$ cat src/rtl/fp_acc_sched.sv
// Purpose  : streams IEEE-754 singles through an external LAT-stage adder as LAT interleaved partial sums, then reduces them to one sum.
// Latency  : done/result appear LAT*LAT+1 cycles after the cycle following the sampled finished pulse, whatever the sample count.
// Backpress: none; a sample is taken on every valid cycle in ACCUM and the stream cannot be stalled.
//
// Ports: clk/reset_n (async active-low); start, valid, data[31:0], finished from the producer;
//        add_a/add_b (registered operands) and add_res to the external adder; busy, done, result[31:0] to the consumer.
// Option: define FP_ACC_SCHED_COUNT_EN to add sample_count[15:0] (accepted samples, saturating).
module fp_acc_sched #(
    parameter int LAT = 7
) (
    input  logic        clk,
    input  logic        reset_n,
    input  logic        start,
    input  logic        valid,
    input  logic [31:0] data,
    input  logic        finished,
    output logic [31:0] add_a,
    output logic [31:0] add_b,
    input  logic [31:0] add_res,
    output logic        busy,
    output logic        done,
    output logic [31:0] result
`ifdef FP_ACC_SCHED_COUNT_EN
    ,
    output logic [15:0] sample_count
`endif
);

    localparam logic [3:0] LATC = 4'(LAT);

    typedef enum logic [2:0] {IDLE, ACCUM, COLLECT, REDUCE, DONE} state_t;

    state_t      state;
    logic [3:0]  prime_cnt;   // ACCUM cycles left before add_res carries a real partial sum
    logic [3:0]  acc_cnt;     // ACCUM cycles elapsed, saturating at LAT
    logic [3:0]  slot;        // COLLECT cycle index
    logic [3:0]  iter;        // REDUCE iteration
    logic [3:0]  phase;       // position within one LAT-cycle REDUCE iteration
    logic [31:0] slot_buf [16];
    logic [3:0]  nxt_idx;

    assign nxt_idx = iter + 4'd1;

    always_ff @(posedge clk or negedge reset_n) begin
        if (!reset_n) begin
            state     <= IDLE;
            add_a     <= '0;
            add_b     <= '0;
            result    <= '0;
            busy      <= 1'b0;
            done      <= 1'b0;
            prime_cnt <= '0;
            acc_cnt   <= '0;
            slot      <= '0;
            iter      <= '0;
            phase     <= '0;
            for (int i = 0; i < 16; i++) slot_buf[i] <= '0;
`ifdef FP_ACC_SCHED_COUNT_EN
            sample_count <= '0;
`endif
        end else if (start) begin
            // start aborts whatever is in flight; stale adder contents are masked by prime_cnt
            state     <= ACCUM;
            add_a     <= '0;
            add_b     <= '0;
            result    <= '0;
            busy      <= 1'b1;
            done      <= 1'b0;
            prime_cnt <= LATC;
            acc_cnt   <= '0;
            slot      <= '0;
            iter      <= '0;
            phase     <= '0;
            for (int i = 0; i < 16; i++) slot_buf[i] <= '0;
`ifdef FP_ACC_SCHED_COUNT_EN
            sample_count <= '0;
`endif
        end else begin
            case (state)
                IDLE: begin
                    add_a <= '0;
                    add_b <= '0;
                end
                ACCUM: begin
                    add_a <= valid ? data : '0;
                    // add_res now holds the partial sum issued LAT cycles ago in this slot
                    add_b <= (prime_cnt != 4'd0) ? '0 : add_res;
                    if (prime_cnt != 4'd0) prime_cnt <= prime_cnt - 4'd1;
                    if (acc_cnt != LATC) acc_cnt <= acc_cnt + 4'd1;
`ifdef FP_ACC_SCHED_COUNT_EN
                    if (valid && sample_count != 16'hFFFF) sample_count <= sample_count + 16'd1;
`endif
                    if (finished) begin
                        state <= COLLECT;
                        slot  <= '0;
                    end
                end
                COLLECT: begin
                    add_a <= '0;
                    add_b <= '0;
                    // slot k was issued LAT-1-k cycles before finished; zero it if ACCUM was shorter
                    slot_buf[slot] <= (acc_cnt < (LATC - slot)) ? '0 : add_res;
                    if (slot == LATC - 4'd1) begin
                        state <= REDUCE;
                        iter  <= '0;
                        phase <= '0;
                    end else begin
                        slot <= slot + 4'd1;
                    end
                end
                REDUCE: begin
                    add_a <= '0;
                    add_b <= '0;
                    if (phase == 4'd0) begin
                        if (iter == LATC - 4'd1) begin
                            result <= add_res;
                            done   <= 1'b1;
                            busy   <= 1'b0;
                            state  <= DONE;
                        end else if (iter == 4'd0) begin
                            add_a <= slot_buf[0];
                            add_b <= slot_buf[1];
                        end else begin
                            // previous iteration's sum arrives exactly on this cycle
                            add_a <= add_res;
                            add_b <= slot_buf[nxt_idx];
                        end
                    end
                    if (phase == LATC - 4'd1) begin
                        phase <= '0;
                        iter  <= iter + 4'd1;
                    end else begin
                        phase <= phase + 4'd1;
                    end
                end
                DONE: begin
                    done  <= 1'b0;
                    state <= IDLE;
                end
                default: state <= IDLE;
            endcase
        end
    end

endmodule

$ cat config.mk
export PLATFORM = asap7
export DESIGN_NAME = fp_acc_sched
export DESIGN_NICKNAME = d
export VERILOG_FILES = /design/src/rtl/fp_acc_sched.sv
export SDC_FILE = /design/constraint.sdc
export NUM_CORES = 1
export LEC_CHECK = 0
export ABC_AREA = 1
export BUFFER_PORTS_ARGS = -buffer_cell BUFx4_ASAP7_75t_R
export CAP_MARGIN = 10
export CORE_MARGIN = 1
export CORE_UTILIZATION = 55
export CORNER = TC
export DETAILED_ROUTE_END_ITERATION = 12
export GPL_TIMING_DRIVEN = 0
export PLACE_DENSITY_LB_ADDON = 0.05
export SLEW_MARGIN = 0
export SYNTH_ARGS = -nofsm -noshare
export SYNTH_HDL_FRONTEND = slang
export SYNTH_SLANG_ARGS = --single-unit
export TNS_END_PERCENT = 30
$ cat constraint.sdc
# times in ps, capacitances in fF
create_clock -name clk -period 450 [get_ports clk]
set_input_delay 22.5 -clock clk [delete_from_list [all_inputs] [get_ports clk]]
set_output_delay 22.5 -clock clk [all_outputs]
set_load 2 [all_outputs]
$ cat asap7_excerpts/config.mk
# From asap7/config.mk (excerpt)
# A value set with ?= is a default, which the design's own settings replace.
export DONT_USE_CELLS          = *x1p*_ASAP7* *xp*_ASAP7*
export DONT_USE_CELLS          += SDF* ICG*
export IO_PLACER_H             ?= M4
export IO_PLACER_V             ?= M5
export PLACE_DENSITY ?= 0.60
export MIN_ROUTING_LAYER       ?= M2
export MIN_CLK_ROUTING_LAYER   ?= M4
export MAX_ROUTING_LAYER       ?= M7
$ cat asap7_excerpts/tech.lef
# From asap7/lef/asap7_tech_1x_201209.lef (excerpt)
LAYER M2
  TYPE ROUTING ;
  DIRECTION HORIZONTAL ;
  WIDTH 0.018 ;
  PITCH 0.045 0.036 ;
END M2
LAYER M3
  TYPE ROUTING ;
  DIRECTION VERTICAL ;
  PITCH 0.036 ;
  WIDTH 0.018 ;
END M3
LAYER M4
  TYPE ROUTING ;
  DIRECTION HORIZONTAL ;
  PITCH 0.048 ;
  WIDTH 0.024 ;
END M4
LAYER M5
  TYPE ROUTING ;
  DIRECTION VERTICAL ;
  PITCH 0.048 ;
  WIDTH 0.024 ;
END M5
LAYER M6
  TYPE ROUTING ;
  DIRECTION HORIZONTAL ;
  PITCH 0.064 ;
  WIDTH 0.032 ;
END M6
LAYER M7
  TYPE ROUTING ;
  DIRECTION VERTICAL ;
  PITCH 0.064 ;
  WIDTH 0.032 ;
  TYPE ROUTING ;
  DIRECTION VERTICAL ;
END M7
# From asap7/lef/asap7sc7p5t_28_R_1x_220121a.lef (excerpt)
SITE asap7sc7p5t
  CLASS CORE ;
  SIZE 0.054 BY 0.270 ;
END asap7sc7p5t
$ cat asap7_excerpts/setRC.tcl
# From asap7/setRC.tcl (excerpt)
# Resistance in kohm and capacitance in fF, per um of wire. Final timing uses extracted values instead.
set_layer_rc -layer M2 -resistance 4.62311E-02 -capacitance 1.84542E-01
set_layer_rc -layer M3 -resistance 3.63251E-02 -capacitance 1.53955E-01
set_layer_rc -layer M4 -resistance 2.03083E-02 -capacitance 1.89434E-01
set_layer_rc -layer M5 -resistance 1.93005E-02 -capacitance 1.71593E-01
set_layer_rc -layer M6 -resistance 1.18619E-02 -capacitance 1.76146E-01
set_layer_rc -layer M7 -resistance 1.25311E-02 -capacitance 1.47030E-01
set_wire_rc -signal -resistance 3.23151E-02 -capacitance 1.73323E-01
set_wire_rc -clock -resistance 5.13971E-02 -capacitance 1.44549E-01
$ cat asap7_excerpts/cells.lib
/* An excerpt, not the whole library; the values are those that the flow read. Cells: for some kinds
   of gate, the type with the most total area after synthesis (run 1). It also covers part of the
   worst setup path after synthesis (run 1). Delay tables are given for some arcs of that path, cut
   to the rows and columns near its slews and loads. Units and nominal conditions, the same in each
   file, are given once. Other cells, attributes and tables are omitted. */
/* asap7/lib/NLDM/asap7sc7p5t_AO_RVT_TT_nldm_211120.lib.gz */
library (asap7sc7p5t_AO_RVT_TT_nldm_211120) {
  delay_model : table_lookup;
  capacitive_load_unit (1,ff);
  leakage_power_unit : "1pW";
  time_unit : "1ps";
  voltage_unit : "1V";
  nom_temperature : 25;
  nom_voltage : 0.7;
  operating_conditions (PVT_0P7V_25C) {
    process : 1;
    temperature : 25;
    voltage : 0.7;
  }
  cell (AO21x1_ASAP7_75t_R) {
    area : 0.08748;
    leakage_power () {
      value : 121.333;
    }
    pin (Y) {
      direction : output;
      function : "(A1 * A2) + (B)";
      max_capacitance : 46.08;
    }
    pin (A1) {
      direction : input;
      capacitance : 0.556025;
    }
    pin (A2) {
      direction : input;
      capacitance : 0.57002;
    }
    pin (B) {
      direction : input;
      capacitance : 0.570737;
    }
  }
}
/* asap7/lib/NLDM/asap7sc7p5t_INVBUF_RVT_TT_nldm_220122.lib.gz */
library (asap7sc7p5t_INVBUF_RVT_TT_nldm_211120) {
  lu_table_template (delay_template_7x7_x1) {
    variable_1 : input_net_transition;
    variable_2 : total_output_net_capacitance;
  }
  cell (BUFx6f_ASAP7_75t_R) {
    area : 0.1458;
    pin (Y) {
      direction : output;
      function : "A";
      max_capacitance : 184.32;
      timing () {
        related_pin : "A";
        timing_sense : positive_unate;
        timing_type : combinational;
        cell_rise (delay_template_7x7_x1) {
          index_1 ("20, 40, 80");
          index_2 ("5.76, 11.52");
          values ( \
            "22.1322, 26.3731", \
            "27.1907, 31.4782", \
            "34.1041, 38.4662" \
          );
        }
      }
    }
    pin (A) {
      direction : input;
      capacitance : 1.20287;
    }
  }
  cell (INVx1_ASAP7_75t_R) {
    area : 0.04374;
    pin (Y) {
      direction : output;
      function : "!A";
      max_capacitance : 46.08;
      timing () {
        related_pin : "A";
        timing_sense : negative_unate;
        timing_type : combinational;
        cell_fall (delay_template_7x7_x1) {
          index_1 ("40, 80");
          index_2 ("1.44, 2.88");
          values ( \
            "17.8226, 24.5832", \
            "23.7179, 33.1966" \
          );
        }
      }
    }
    pin (A) {
      direction : input;
      capacitance : 0.619928;
    }
  }
}
/* asap7/lib/NLDM/asap7sc7p5t_OA_RVT_TT_nldm_211120.lib.gz */
library (asap7sc7p5t_OA_RVT_TT_nldm_211120) {
  cell (OAI21x1_ASAP7_75t_R) {
    area : 0.11664;
    leakage_power () {
      value : 140.085;
    }
    pin (Y) {
      direction : output;
      function : "(!A1 * !A2) + (!B)";
      max_capacitance : 46.08;
    }
    pin (A1) {
      direction : input;
      capacitance : 1.1124;
    }
    pin (A2) {
      direction : input;
      capacitance : 0.952497;
    }
    pin (B) {
      direction : input;
      capacitance : 1.25069;
    }
  }
}
/* asap7/lib/NLDM/asap7sc7p5t_SEQ_RVT_TT_nldm_220123.lib */
library (asap7sc7p5t_SEQ_RVT_TT_nldm_220123) {
  cell (DFFASRHQNx1_ASAP7_75t_R) {
    area : 0.37908;
    leakage_power () {
      value : 288.555;
    }
    pin (QN) {
      direction : output;
      function : "IQN";
      max_capacitance : 46.08;
    }
    pin (CLK) {
      direction : input;
      capacitance : 0.462899;
    }
    pin (D) {
      direction : input;
      capacitance : 0.561679;
    }
    pin (RESETN) {
      direction : input;
      capacitance : 0.73979;
    }
    pin (SETN) {
      direction : input;
      capacitance : 1.07945;
    }
    ff (IQN,IQNN) {
      clear : "!SETN";
      clocked_on : "CLK";
      next_state : "!D";
      preset : "!RESETN";
    }
  }
}
/* asap7/lib/NLDM/asap7sc7p5t_SIMPLE_RVT_TT_nldm_211120.lib.gz */
library (asap7sc7p5t_SIMPLE_RVT_TT_nldm_211120) {
  lu_table_template (delay_template_7x7_x1) {
    variable_1 : input_net_transition;
    variable_2 : total_output_net_capacitance;
  }
  cell (NAND2x1_ASAP7_75t_R) {
    area : 0.08748;
    pin (Y) {
      direction : output;
      function : "(!A) + (!B)";
      max_capacitance : 46.08;
      timing () {
        related_pin : "B";
        timing_sense : negative_unate;
        timing_type : combinational;
        cell_fall (delay_template_7x7_x1) {
          index_1 ("10, 20, 40");
          index_2 ("1.44, 2.88, 5.76");
          values ( \
            "10.2745, 14.4145, 22.6994", \
            "13.1088, 17.7457, 25.9856", \
            "16.8992, 23.1671, 32.7547" \
          );
        }
      }
    }
    pin (A) {
      direction : input;
      capacitance : 0.990183;
    }
    pin (B) {
      direction : input;
      capacitance : 0.990331;
    }
  }
  cell (NOR2x1_ASAP7_75t_R) {
    area : 0.08748;
    leakage_power () {
      value : 82.0628;
    }
    pin (Y) {
      direction : output;
      function : "(!A * !B)";
      max_capacitance : 46.08;
      timing () {
        related_pin : "B";
        timing_sense : negative_unate;
        timing_type : combinational;
        cell_rise (delay_template_7x7_x1) {
          index_1 ("20, 40");
          index_2 ("0.72, 1.44, 2.88, 5.76");
          values ( \
            "12.2779, 15.8252, 21.623, 32.8967", \
            "15.6756, 20.4139, 27.8606, 39.4473" \
          );
        }
      }
    }
    pin (A) {
      direction : input;
      capacitance : 1.00136;
    }
    pin (B) {
      direction : input;
      capacitance : 1.01718;
    }
  }
}
# Word level (Yosys, flattened, before mapping)
# Cells that the tools add are included.
totals:
  ff_bits: 633
  output_inout_bits: 98
  elab_cells: 135
classes:
  muxes: 56
  add_sub_neg: 6
  order_cmp: 4
  bitwise: 2
  eq_ne: 15
  reduce_logical: 25
ops:
  columns: ["op", "n"]
  rows:
  - ["$mux W512", 2]
  - ["$mux W32", 18]
  - ["$bwmux W512", 1]
  - ["$pmux W32 S3", 2]
  - ["$bmux W32 S4", 1]
  - ["$demux W32 S4", 1]
  - ["$mux W4", 14]
  - ["$pmux W4 S2", 3]
  - ["$ne A3 B3 Y1 const B", 6]
  - ["$add A4 B1 Y4 const B", 4]
  - ["$mux W3", 5]
  - ["$reduce_bool A2 Y1", 7]
  - ["$eq A4 B3 Y1 const B", 3]
  - ["$pmux W3 S4", 1]
  - ["$reduce_and A3 Y1", 4]
  - ["$ge A5 B5 Y1 const B", 2]
  - ["$not A4 Y5", 2]
  - ["$reduce_bool A3 Y1", 3]
  - ["$logic_not A4 Y1", 2]
  - ["$reduce_bool A4 Y1", 2]
  - ["$mux W1", 7]
  - ["$eq A3 B2 Y1 const B", 2]
  - ["$reduce_and A2 Y1", 3]
  - ["$lt A5 B1 Y1 const B", 1]
  - ["other kinds (12)", 12]

# Longest topological paths before layout
# Gate-level depths: netlist (run 1).
logic_depth:
  ltp_word: 10
  mapped_depth: 10

# Least setup slack after synthesis (run 1)
# Ideal clock, no wire load.
synth_path:
  path_type: "reg-to-reg"
  start: "register state[0]"
  end: "register add_b[0]"
  path_slack_ps: 146.0
  n_path_buf: 1
  t_arrival_ps: 281.6
  stages_incl_launch_ff: 10
  path_cell_list: "DFFASRHQNx1 INVx1 AND3x1 INVx1 NOR2x1 NAND2x1 NOR2x1 BUFx6f AOI21x1 AOI21x1"
synth_between:
  elab_chain_len: 4
  word_cells_on_any_way: 8
  classes_between: "eq/ne (3); mux (2); reduce/logical (3)"
synth_rtl:
  columns: ["element", "line", "rtl"]
  rows:
  - ["start: declaration", "33", "state_t state;"]
  - ["start signal: assignment", "46", "state <= IDLE;"]
  - ["start signal: assignment", "63", "state <= ACCUM;"]
  - ["start signal: assignment", "94", "state <= COLLECT;"]
  - ["$eq A3 B2 Y1 / $logic_not A3 Y1 (equally long branches)", "79", "case (state)"]
  - ["$reduce_or A2 Y1 (no source line)", null, null]
  - ["$pmux W32 S3", "79", null]
  - ["$mux W32", "61", "end else if (start) begin"]
  - ["end signal: assignment", "87", "add_b <= (prime_cnt != 4'd0) ? '0 : add_res;"]
  - ["end signal: assignment", "122", "add_b <= slot_buf[1];"]
  - ["end signal: assignment", "126", "add_b <= slot_buf[nxt_idx];"]
  - ["end: declaration", "18", "output logic [31:0] add_b,"]
# Parallel ways exist; a longest one is shown, timed or not.
# A chain may end at the register's enable or synchronous reset.

# Worst setup path after layout (run 1)
layout_path:
  start: "register iter[2]"
  end: "register add_a[11]"
layout_between:
  elab_chain_len: 6
  word_cells_on_any_way: 7
  classes_between: "eq/ne (1); mux (5); reduce/logical (1)"
layout_rtl:
  columns: ["element", "line", "rtl"]
  rows:
  - ["start: declaration", "37", "logic [3:0] iter;"]
  - ["start signal: assignment", "131", "iter <= iter + 4'd1;"]
  - ["$logic_not A4 Y1", "120", "end else if (iter == 4'd0) begin"]
  - ["$mux W32", "120", null]
  - ["$mux W32 *", "115", "if (iter == LATC - 4'd1) begin"]
  - ["$mux W32 *", "114", "if (phase == 4'd0) begin"]
  - ["$pmux W32 S3 *", "79", null]
  - ["$mux W32 *", "61", null]
  - ["end signal: assignment", "85", "add_a <= valid ? data : '0;"]
  - ["end signal: assignment", "121", "add_a <= slot_buf[0];"]
  - ["end signal: assignment", "125", "add_a <= add_res;"]
  - ["end: declaration", "17", "output logic [31:0] add_a,"]
# Every way passes the cells marked *; elsewhere a longest branch is shown, timed or not.

# Use of the excerpt's cells after synthesis (run 1)
synth_cells_by_type:
  columns: ["cell_type", "n", "area_um2"]
  rows:
  - ["DFFASRHQNx1", 633, 239.958]
  - ["NOR2x1", 657, 57.474]
  - ["AO21x1", 565, 49.426]
  - ["OAI21x1", 233, 27.177]
  - ["NAND2x1", 148, 12.947]
  - ["INVx1", 231, 10.104]
  - ["BUFx6f", 22, 3.208]
  - ["types not in the excerpt (34)", 983, 113.651]
  - ["all cells", 3472, 513.945]

# Worst setup path after synthesis (run 1), arc by arc
# Ideal clock, no wire load.
synth_path_start:
  path_type: "reg-to-reg"
  launch_clock_arrival_ps: 0.0
synth_arcs:
  columns: ["cell_type", "arc", "edge_in_out", "in_slew_ps", "load_cap_fF", "arc_delay_ps"]
  rows:
  - ["DFFASRHQNx1", "CLK -> QN", "rise -> fall", 0.0, 3.39, 67.9]
  - ["INVx1", "A -> Y", "fall -> rise", 41.4, 2.28, 25.4]
  - ["AND3x1", "A -> Y", "rise -> rise", 29.9, 4.23, 44.3]
  - ["INVx1", "A -> Y", "rise -> fall", 42.5, 1.97, 20.7]
  - ["NOR2x1", "B -> Y", "fall -> rise", 23.0, 1.54, 16.9]
  - ["NAND2x1", "B -> Y", "rise -> fall", 21.1, 2.56, 17.0]
  - ["NOR2x1", "B -> Y", "fall -> rise", 21.9, 5.53, 32.6]
  - ["BUFx6f", "A -> Y", "rise -> rise", 52.3, 9.63, 32.2]
  - ["AOI21x1", "A2 -> Y", "rise -> fall", 19.5, 1.11, 12.2]
  - ["AOI21x1", "A1 -> Y", "fall -> rise", 20.6, 0.56, 12.5]
synth_path_end:
  t_arrival_ps: 281.6
  t_required_ps: 427.6
  path_slack_ps: 146.0

==> flow_summary.ini, run 1 <==
[layout]
fin_cells = 4814
antenna_cells = 0
drive_gt1_frac = 0.194
utilization = 0.650
final_area_um2 = 599
nets = 4573
nFillCells = 4922
area_growth_syn_to_layout_pct = 16.6

[routing]
first_pass_iters = 4
drcViolationCount = 0
drt_wl_total_um = 14600
ant_nets = 0
m4_length_um = 2450
wl_m2_um = 5080
wl_per_cell_um = 3.03
first_iter_violations = 917
drt-vias-per-instance = 7.87
wl_m3_um = 6840
num_vias = 37900

[clock_network]
clkTransAtPathRegs_ps = 19
tritoncts = built
clk_latency_ps = 99
h-tree-depth = 2
cts-resized-gates = 0
cts.sinks = 633
cts_inserted_buffers = 37
clock_path_buffers = 3
root_buffer = BUFx8

[worst_hold_path]
hold_path.class = input pin to register
min_from = add_res[1]

[setup_path]
cp-start-kind = register
critPathKind = register to register
endpoint_kind = register
max_stage_delay_ps = 56
reg2reg_slack_ps = 56
setup.worst_path.end = add_a[11]$_DFFE_PN0P_
rr_worst_depth = 11
r2r-end = add_a[11]$_DFFE_PN0P_
cpMaxStageDelayCell = DFFASRHQNx1
arrival_ps = 474
crit-reg2reg-launch = iter[2]$_DFFE_PN0P_
critPathMaxFanout = 10
crit_chain = BUFx3, INVx2, OR3x1, BUFx3, BUFx3, BUFx2, OAI21x1, AOI22x1, BUFx2, OAI21x1, BUFx2
required_ps = 529
startpoint = iter[2]$_DFFE_PN0P_

[global_route]
overflow = 0
track_usage = 0.161
grt_max_degree = 116
grt_pass1_vias = 31700
grt_first_pass_wirelength_um = 20800

[timing]
setup_viol_count_final = 0
skew_ps = 12.0
clock.fmax_mhz = 2540
drv_slew = 34
period_needed_ps = 394
grt_setup_unrepaired = false
fin_crit_sh = 0.876
worstMarginPinSlew_ps = 355
finalHoldViolations = 0
tns_ps = 0
max_slew_margin = -0.109

[place]
port_buffers = 165
postPlaceCellArea_um2 = 569
dp_hpwl_um = 11100
placed_cells = 4556
globalplace.congestion = 0.639

[floorplan]
core_area_um2 = 923
die_w_um = 32.6
io_pins = 167
die_area_um2 = 1060
fp-row-count = 112
initial_utilization = 0.557
die-height_um = 32.6

[run]
cap_viol_max_count = 0

[synth]
synthFlopType = DFFASRHQNx1
yosysWarningCount = 1
ys_ff_latch = 633
syn_inst = 3472
ys_types = 41
ys_async_sr_fraction = 1.00
seq_area_frac_synth = 0.467
avgSynthCellArea_um2 = 0.148
synth_area_um2 = 514

[outcome]
violations = max-slew violations
status = finished with violations

[power]
p_per_area_nw_per_um2 = 4440
vdd_drop_max_mv = 2.73
p_leak_nw = 472
## layout by cell type (no fill, tap or decap), types with 3 or more instances in the layout
cell and count:
NAND2x2 3, INVx4 4, BUFx4f 37, OAI22x1 146, OAI21x1 233, INVx5 3, DFFASRHQNx1 633, BUFx2 342
BUFx24 6, OR3x1 10, BUFx6f 22, NOR2x1 657, NAND3x1 18, AOI22x1 68, BUFx3 83, NOR2x2 36
BUFx8 10, AND3x1 59, AO21x1 565, BUFx12f 3, BUFx10 7, INVx2 6, BUFx16f 34, NAND2x1 148
OA21x2 4, NOR3x1 95, XOR2x2 6, AND2x2 87, AND4x1 15, BUFx4 165, INVx1 231, AOI21x1 138
INVx3 5, TIEHIx1 633
## power by group
part | switching [mW] | internal [mW] | total (mW) | leakage (nW)
logic | 0.281 | 0.132 | 0.414 | 359
registers | 0.0136 | 0.929 | 0.943 | 89.0
clock network | 0.624 | 0.682 | 1.31 | 24.0
## state kept, by name, summed over array words and instances, names as in the netlist
name,count
slot_buf,512
add_a,32
add_b,32
result,32
acc_cnt,4
iter,4
phase,4
prime_cnt,4
slot,4
state,3
busy,1
done,1
## cell usage after synthesis, types with 2 or more instances
master,instances,area share
NOR2x1,657,0.11
DFFASRHQNx1,633,0.47
AO21x1,565,0.096
OAI21x1,233,0.053
INVx1,231,0.020
BUFx2,150,0.021
NAND2x1,148,0.025
OAI22x1,146,0.041
AOI21x1,138,0.031
NOR3x1,95,0.030
AND2x2,87,0.015
BUFx3,83,0.014
AOI22x1,68,0.019
AND3x1,59,0.010
BUFx4f,37,0.0084
NOR2x2,36,0.010
BUFx6f,22,0.0062
NAND3x1,18,0.0056
AND4x1,15,0.0030
OR3x1,10,0.0017
INVx2,6,0.00068
XOR2x2,6,0.0019
OA21x2,4,0.00079
BUFx12f,3,0.0015
NAND2x2,3,0.00085
AO21x2,2,0.00040
BUFx5,2,0.00045
MAJx2,2,0.00051
## area by class of cell
| class | count | area, um2 | share of cell area |
|---|---|---|---|
| buffer | 298 | 26.8 | 0.0448 |
| clock buffer | 53 | 14.2 | 0.0237 |
| clock inverter | 15 | 1.95 | 0.00326 |
| inverter | 239 | 10.6 | 0.0178 |
| multi-input combinational | 2301 | 236 | 0.394 |
| sequential | 633 | 240 | 0.400 |
| tap | 281 | 8.19 | 0.0137 |
| tie | 633 | 27.7 | 0.0462 |
| timing repair buffer | 361 | 33.4 | 0.0558 |
## per-layer routing
| metal | share of wire | vias up | track usage |
|---|---|---|---|
| M1 | - | 12900 | - |
| M2 | 0.35 | 21400 | 0.409 |
| M3 | 0.47 | 3342 | 0.311 |
| M4 | 0.17 | 202 | 0.0585 |
| M5 | 0.015 | 8 | 0.0185 |
| M6 | 0.00075 | 0 | 0.000927 |
| M7 | 0 | - | 0 |
## worst max-delay path: cells and delay by family (launching register included)
| family | cells | cell delay [ps] |
|---|---|---|
| buf+inv | 7 | 208 |
| flops | 1 | 56 |
| simple gates | 1 | 36 |
| compound gates | 3 | 65 |
## cells by family (layout without fill, tap and decap cells)
logic type / count (synthesis) / count (layout) / synth area share
compound gates: 1159 / 1159 / 0.243
xor+xnor: 7 / 7 / 0.00218
fa+ha+maj: 2 / 2 / 0.000511
buf+inv: 537 / 966 / 0.0729
flops: 633 / 633 / 0.467
other cells: 1 / 633 / 0.0000851
simple gates: 1133 / 1133 / 0.214
## what timing repair did
action | in CTS | in global routing
hold buffers | 190 | 0
setup buffers | 0 | 0
hold endpoints to repair | 609 | 0
## worst min-delay path by stage
stage / depth (start not counted) / slack, ps / end
2_1_floorplan: 0 / 1 / acc_cnt[0]$_DFFE_PN0P_
3_3_place_gp: 3 / 56 / add_a[19]$_DFFE_PN0P_
3_5_place_dp: 1 / 23 / slot_buf[327]$_DFFE_PN0P_
4_1_cts: 6 / 1 / add_b[1]$_DFFE_PN0P_
5_1_grt: 6 / 3 / add_b[28]$_DFFE_PN0P_
6_report: 6 / 5 / add_b[1]$_DFFE_PN0P_
## per-stage QoR
step	total power, mW	hold slack (ps)	setup WS, ps
after floorplan	1.23	1.34	146
after global placement	1.33	55.9	-228
after detailed placement	1.34	22.8	84.6
after CTS	2.66	1.20	65.8
after global routing	2.73	2.88	51.5
final	2.66	4.79	55.8
Power figures use the tool's default switching activity.
==> run 2: changes to the inputs <==
RECOVER_POWER = 100   (was unset)
==> flow_summary.ini, run 2 (same netlist as run 1, synthesis figures left out) <==
[place]
dp_hpwl_um = 11100
port_buffers = 165
globalplace.congestion = 0.639

[timing]
drv_slew = 425
whs_ps = 1.64
period_needed_ps = 419
tns_ps = 0
finalHoldViolations = 0
worstMarginPinSlew_ps = 589
fin_crit_sh = 0.930
grt_setup_unrepaired = false
max_slew_margin = -0.839
setup_viol_count_final = 0
skew_ps = 12.2
clock.fmax_mhz = 2390

[routing]
drt_wl_total_um = 14600
drt-vias-per-instance = 7.87
drcViolationCount = 0
first_pass_iters = 7
ant_nets = 0
first_iter_violations = 922
num_vias = 37900
wl_per_cell_um = 3.04

[setup_path]
r2r-end = add_b[17]$_DFFE_PN0P_
crit_family = buffers and inverters
cpMaxStageDelayCell = BUFx2
critical_path_depth = 9
crit-reg2reg-launch = iter[1]$_DFFE_PN0P_
crit_chain = BUFx2, NOR2x1, XOR2x2, BUFx6f, BUFx2, NOR3x1, OAI21x1, OAI21x1, AOI21x1
startpoint = iter[1]$_DFFE_PN0P_
critPathKind = register to register
setup.worst_path.end = add_b[17]$_DFFE_PN0P_
critPathMaxFanout = 10
arrival_ps = 493
max_stage_delay_ps = 56
endpoint_kind = register
required_ps = 524
reg2reg_slack_ps = 31
cp-start-kind = register
worst-path-buf-inv = 3
rr_worst_depth = 9

[clock_network]
cts.sinks = 633
root_buffer = BUFx8
cts_setup_buffers = 0
cts-resized-gates = 0
cts_inserted_buffers = 37
tritoncts = built
h-tree-depth = 2
clk_latency_ps = 100
clkTransAtPathRegs_ps = 19
clock_path_buffers = 3
postCtsHoldBufs = 190

[layout]
drive_gt1_frac = 0.188
regMostFlops = slot_buf
antenna_cells = 0
nets = 4573
final_cell_mix = NOR2x1, DFFASRHQNx1, TIEHIx1
area_growth_syn_to_layout_pct = 15.8
largest_reg_flops = 512
layout_commonest_cell = NOR2x1
utilization = 0.645

[worst_hold_path]
hold_path.class = input pin to register

[power]
p_leak_nw = 463
combPwrFrac = 0.153
power_frac_seq = 0.355
total_power_mw = 2.65
p_per_area_nw_per_um2 = 4460
pwr-share-clk = 0.492
power_switching_share = 0.345
p_int_mw = 1.74
vdd_drop_max_mv = 2.74
netSwitchingPower_uw = 916

[global_route]
track_usage = 0.161
globalRoutem3Util = 0.311
grt_pass1_vias = 31700
use_m2 = 0.409
grt_first_pass_wirelength_um = 20800
m4_usage = 0.0585
grt_max_degree = 116
overflow = 0
top_usage_layer = M2

[floorplan]
fp-row-count = 112
die_w_um = 32.6
io_pins = 167
die_area_um2 = 1060
initial_utilization = 0.557
die-height_um = 32.6
core_area_um2 = 923

[outcome]
violations = max-capacitance violations, max-slew violations
status = finished with violations

[run]
cap_viol_max_count = 3
[run 2: worst reg2reg max path: cells and delay by family (launching register included)]
family | cells | stage delay, ps
flip-flops | 1 | 55
AO/OA/AOI/OAI | 3 | 62
AND/OR/NAND/NOR | 2 | 99
XOR/XNOR | 1 | 45
buffers and inverters | 3 | 133
[run 2: stage by stage]
step                std cells  worst slack [ps]  cell area [um2]
finish                   4814              31.4              595
global route             4814              26.2              595
CTS                      4814              65.8              599
detailed placement       4556              84.6              569
global placement         4550              -228              567
floorplan                4104               146              542
[run 2: worst min-delay path by stage]
stage           startpoint                        end  slack, ps  cells after the start
6_report        add_res[1]       add_b[1]$_DFFE_PN0P_          2                      6
5_1_grt        add_res[28]      add_b[28]$_DFFE_PN0P_         -2                      6
4_1_cts         add_res[1]       add_b[1]$_DFFE_PN0P_          1                      6
3_5_place_dp       reset_n  slot_buf[327]$_DFFE_PN0P_         23                      1
3_3_place_gp      data[19]      add_a[19]$_DFFE_PN0P_         56                      3
2_1_floorplan      reset_n     acc_cnt[0]$_DFFE_PN0P_          1                      0
[run 2: power by group through the flow]
stage / Clock (mW) / Combinational, mW / Sequential (mW)
global placement: 0 / 0.366 / 0.968
finish: 1.31 / 0.405 / 0.943
detailed placement: 0 / 0.376 / 0.968
floorplan: 0 / 0.264 / 0.966
global route: 1.35 / 0.422 / 0.942
CTS: 1.30 / 0.408 / 0.944
[run 2: final cells by class]
class,count,area [um2]
buffer,298,25.5
clock inverter,15,1.95
tie,633,27.7
fill,4969,328
multi-input combinational,2301,235
clock buffer,53,14.2
sequential,633,240
tap,281,8.19
inverter,239,10.6
timing repair buffer,361,32.0
[run 2: layer usage]
| layer | wire length (um) | part of all wire | up-vias |
|---|---|---|---|
| M1 | - | - | 12900 |
| M2 | 5090 | 0.35 | 21400 |
| M3 | 6840 | 0.47 | 3380 |
| M4 | 2450 | 0.17 | 195 |
| M5 | 224 | 0.015 | 4 |
| M6 | 10 | 0.00068 | 0 |
| M7 | 0 | 0 | - |
==> run 3: changes to the inputs <==
CORE_UTILIZATION = 50   (was 55)
==> flow_summary.ini, run 3 (same netlist as run 1, synthesis figures left out) <==
[outcome]
status = finished with violations
violations = max-capacitance violations, max-slew violations

[layout]
area_growth_syn_to_layout_pct = 16.1
nFillCells = 5635
fin_cells = 4838
regMostFlops = slot_buf
final_cell_mix = NOR2x1, DFFASRHQNx1, TIEHIx1
layout_commonest_cell = NOR2x1
final_area_um2 = 597
antenna_cells = 0
drive_gt1_frac = 0.189
utilization = 0.585
nets = 4584
largest_reg_flops = 512

[timing]
skew_ps = 9.43
period_needed_ps = 417
grt_setup_unrepaired = false
clock.fmax_mhz = 2400
fin_crit_sh = 0.927
finalHoldViolations = 0
tns_ps = 0
worstMarginPinSlew_ps = 412
max_slew_margin = -0.286
setup_viol_count_final = 0
drv_slew = 179

[floorplan]
core_area_um2 = 1020
die_area_um2 = 1160
die_w_um = 34.1
initial_utilization = 0.504
io_pins = 167
die-height_um = 34.1
fp-row-count = 118

[routing]
num_vias = 38200
drt-vias-per-instance = 7.90
m4_length_um = 2180
wl_m3_um = 6950
first_pass_iters = 5
wl_m2_um = 5660
drcViolationCount = 0
first_iter_violations = 837
ant_nets = 0
wl_per_cell_um = 3.11
drt_wl_total_um = 15000

[clock_network]
root_buffer = BUFx8
cts.sinks = 633
h-tree-depth = 2
clkTransAtPathRegs_ps = 17
clk_latency_ps = 101
cts_inserted_buffers = 38
cts_setup_buffers = 0
clock_path_buffers = 3
tritoncts = built

[power]
vdd_drop_max_mv = 5.72
p_per_area_nw_per_um2 = 4440
p_leak_nw = 465

[setup_path]
cp-start-kind = register
crit_chain = BUFx2, NOR2x1, XOR2x2, BUFx6f, BUFx2, NOR3x1, OAI21x1, OAI21x1, AOI21x1
arrival_ps = 494
cpMaxStageDelayCell = BUFx2
reg2reg_slack_ps = 33
endpoint_kind = register
critPathMaxFanout = 10
max_stage_delay_ps = 57
required_ps = 527
critPathKind = register to register

[place]
globalplace.congestion = 0.654
port_buffers = 165
dp_hpwl_um = 11400
placed_cells = 4571
postPlaceCellArea_um2 = 570

[global_route]
overflow = 0
grt_pass1_vias = 31500
grt_first_pass_wirelength_um = 21300
grt_max_degree = 109
track_usage = 0.153

[run]
cap_viol_max_count = 1

[worst_hold_path]
hold_path.class = input pin to register
[run 3: path summary, 6_finish.rpt]
check | depth (start not counted) | start | endpoint
worst min register to register | 1 | prime_cnt[3]$_DFFE_PN0P_ | prime_cnt[2]$_DFFE_PN0P_
worst max register to register | 9 | iter[1]$_DFFE_PN0P_ | add_b[10]$_DFFE_PN0P_
min in group asynchronous | 6 | reset_n | slot_buf[326]$_DFFE_PN0P_
worst min-delay path | 6 | add_res[31] | add_b[31]$_DFFE_PN0P_
worst max-delay path | 9 | iter[1]$_DFFE_PN0P_ | add_b[10]$_DFFE_PN0P_
max in group asynchronous | 8 | reset_n | add_a[17]$_DFFE_PN0P_
[run 3: report_power, final]
group	total, mW	internal (mW)	switching [mW]
clock network	1.29	0.666	0.626
logic	0.411	0.132	0.279
registers	0.944	0.930	0.0136
[run 3: cell type report]
type                    count  area, um2  share of cell area
well taps                 296       8.63              0.0145
repair buffers            371       33.8              0.0567
clock inverters            15       1.69             0.00283
clock buffers              52       13.9              0.0233
inverters                 239       10.6              0.0178
multi-input cells        2301        235               0.394
flip-flops and latches    633        240               0.402
plain buffers             298       25.5              0.0427
tie cells                 633       27.7              0.0464
[run 3: repair_timing]
item	CTS	global route
hold buffers	200	0
endpoints found under the setup margin	0	0
hold endpoints to repair	633	0
[run 3: worst max-delay path: cells and delay by family (launching register included)]
family	cells	cell delay [ps]
buf+inv	3	128
simple gates	2	86
compound gates	3	57
flops	1	55
xor+xnor	1	44
[run 3: stage by stage]
step / hold slack (ps) / setup slack (ps) / power (mW)
2_1_floorplan: 1.34 / 146 / 1.23
3_3_place_gp: 55.8 / -257 / 1.34
3_5_place_dp: 32.8 / 78.2 / 1.35
4_1_cts: 0.213 / 60.4 / 2.65
5_1_grt: -2.71 / 26.6 / 2.72
6_report: 3.38 / 32.9 / 2.65
[run 3: routing by layer]
metal  GRT usage  part of all wire
M2         0.397              0.38
M4        0.0491              0.15
M3         0.294              0.46
M5        0.0177             0.015
M7             0                 0
M6             0           0.00013
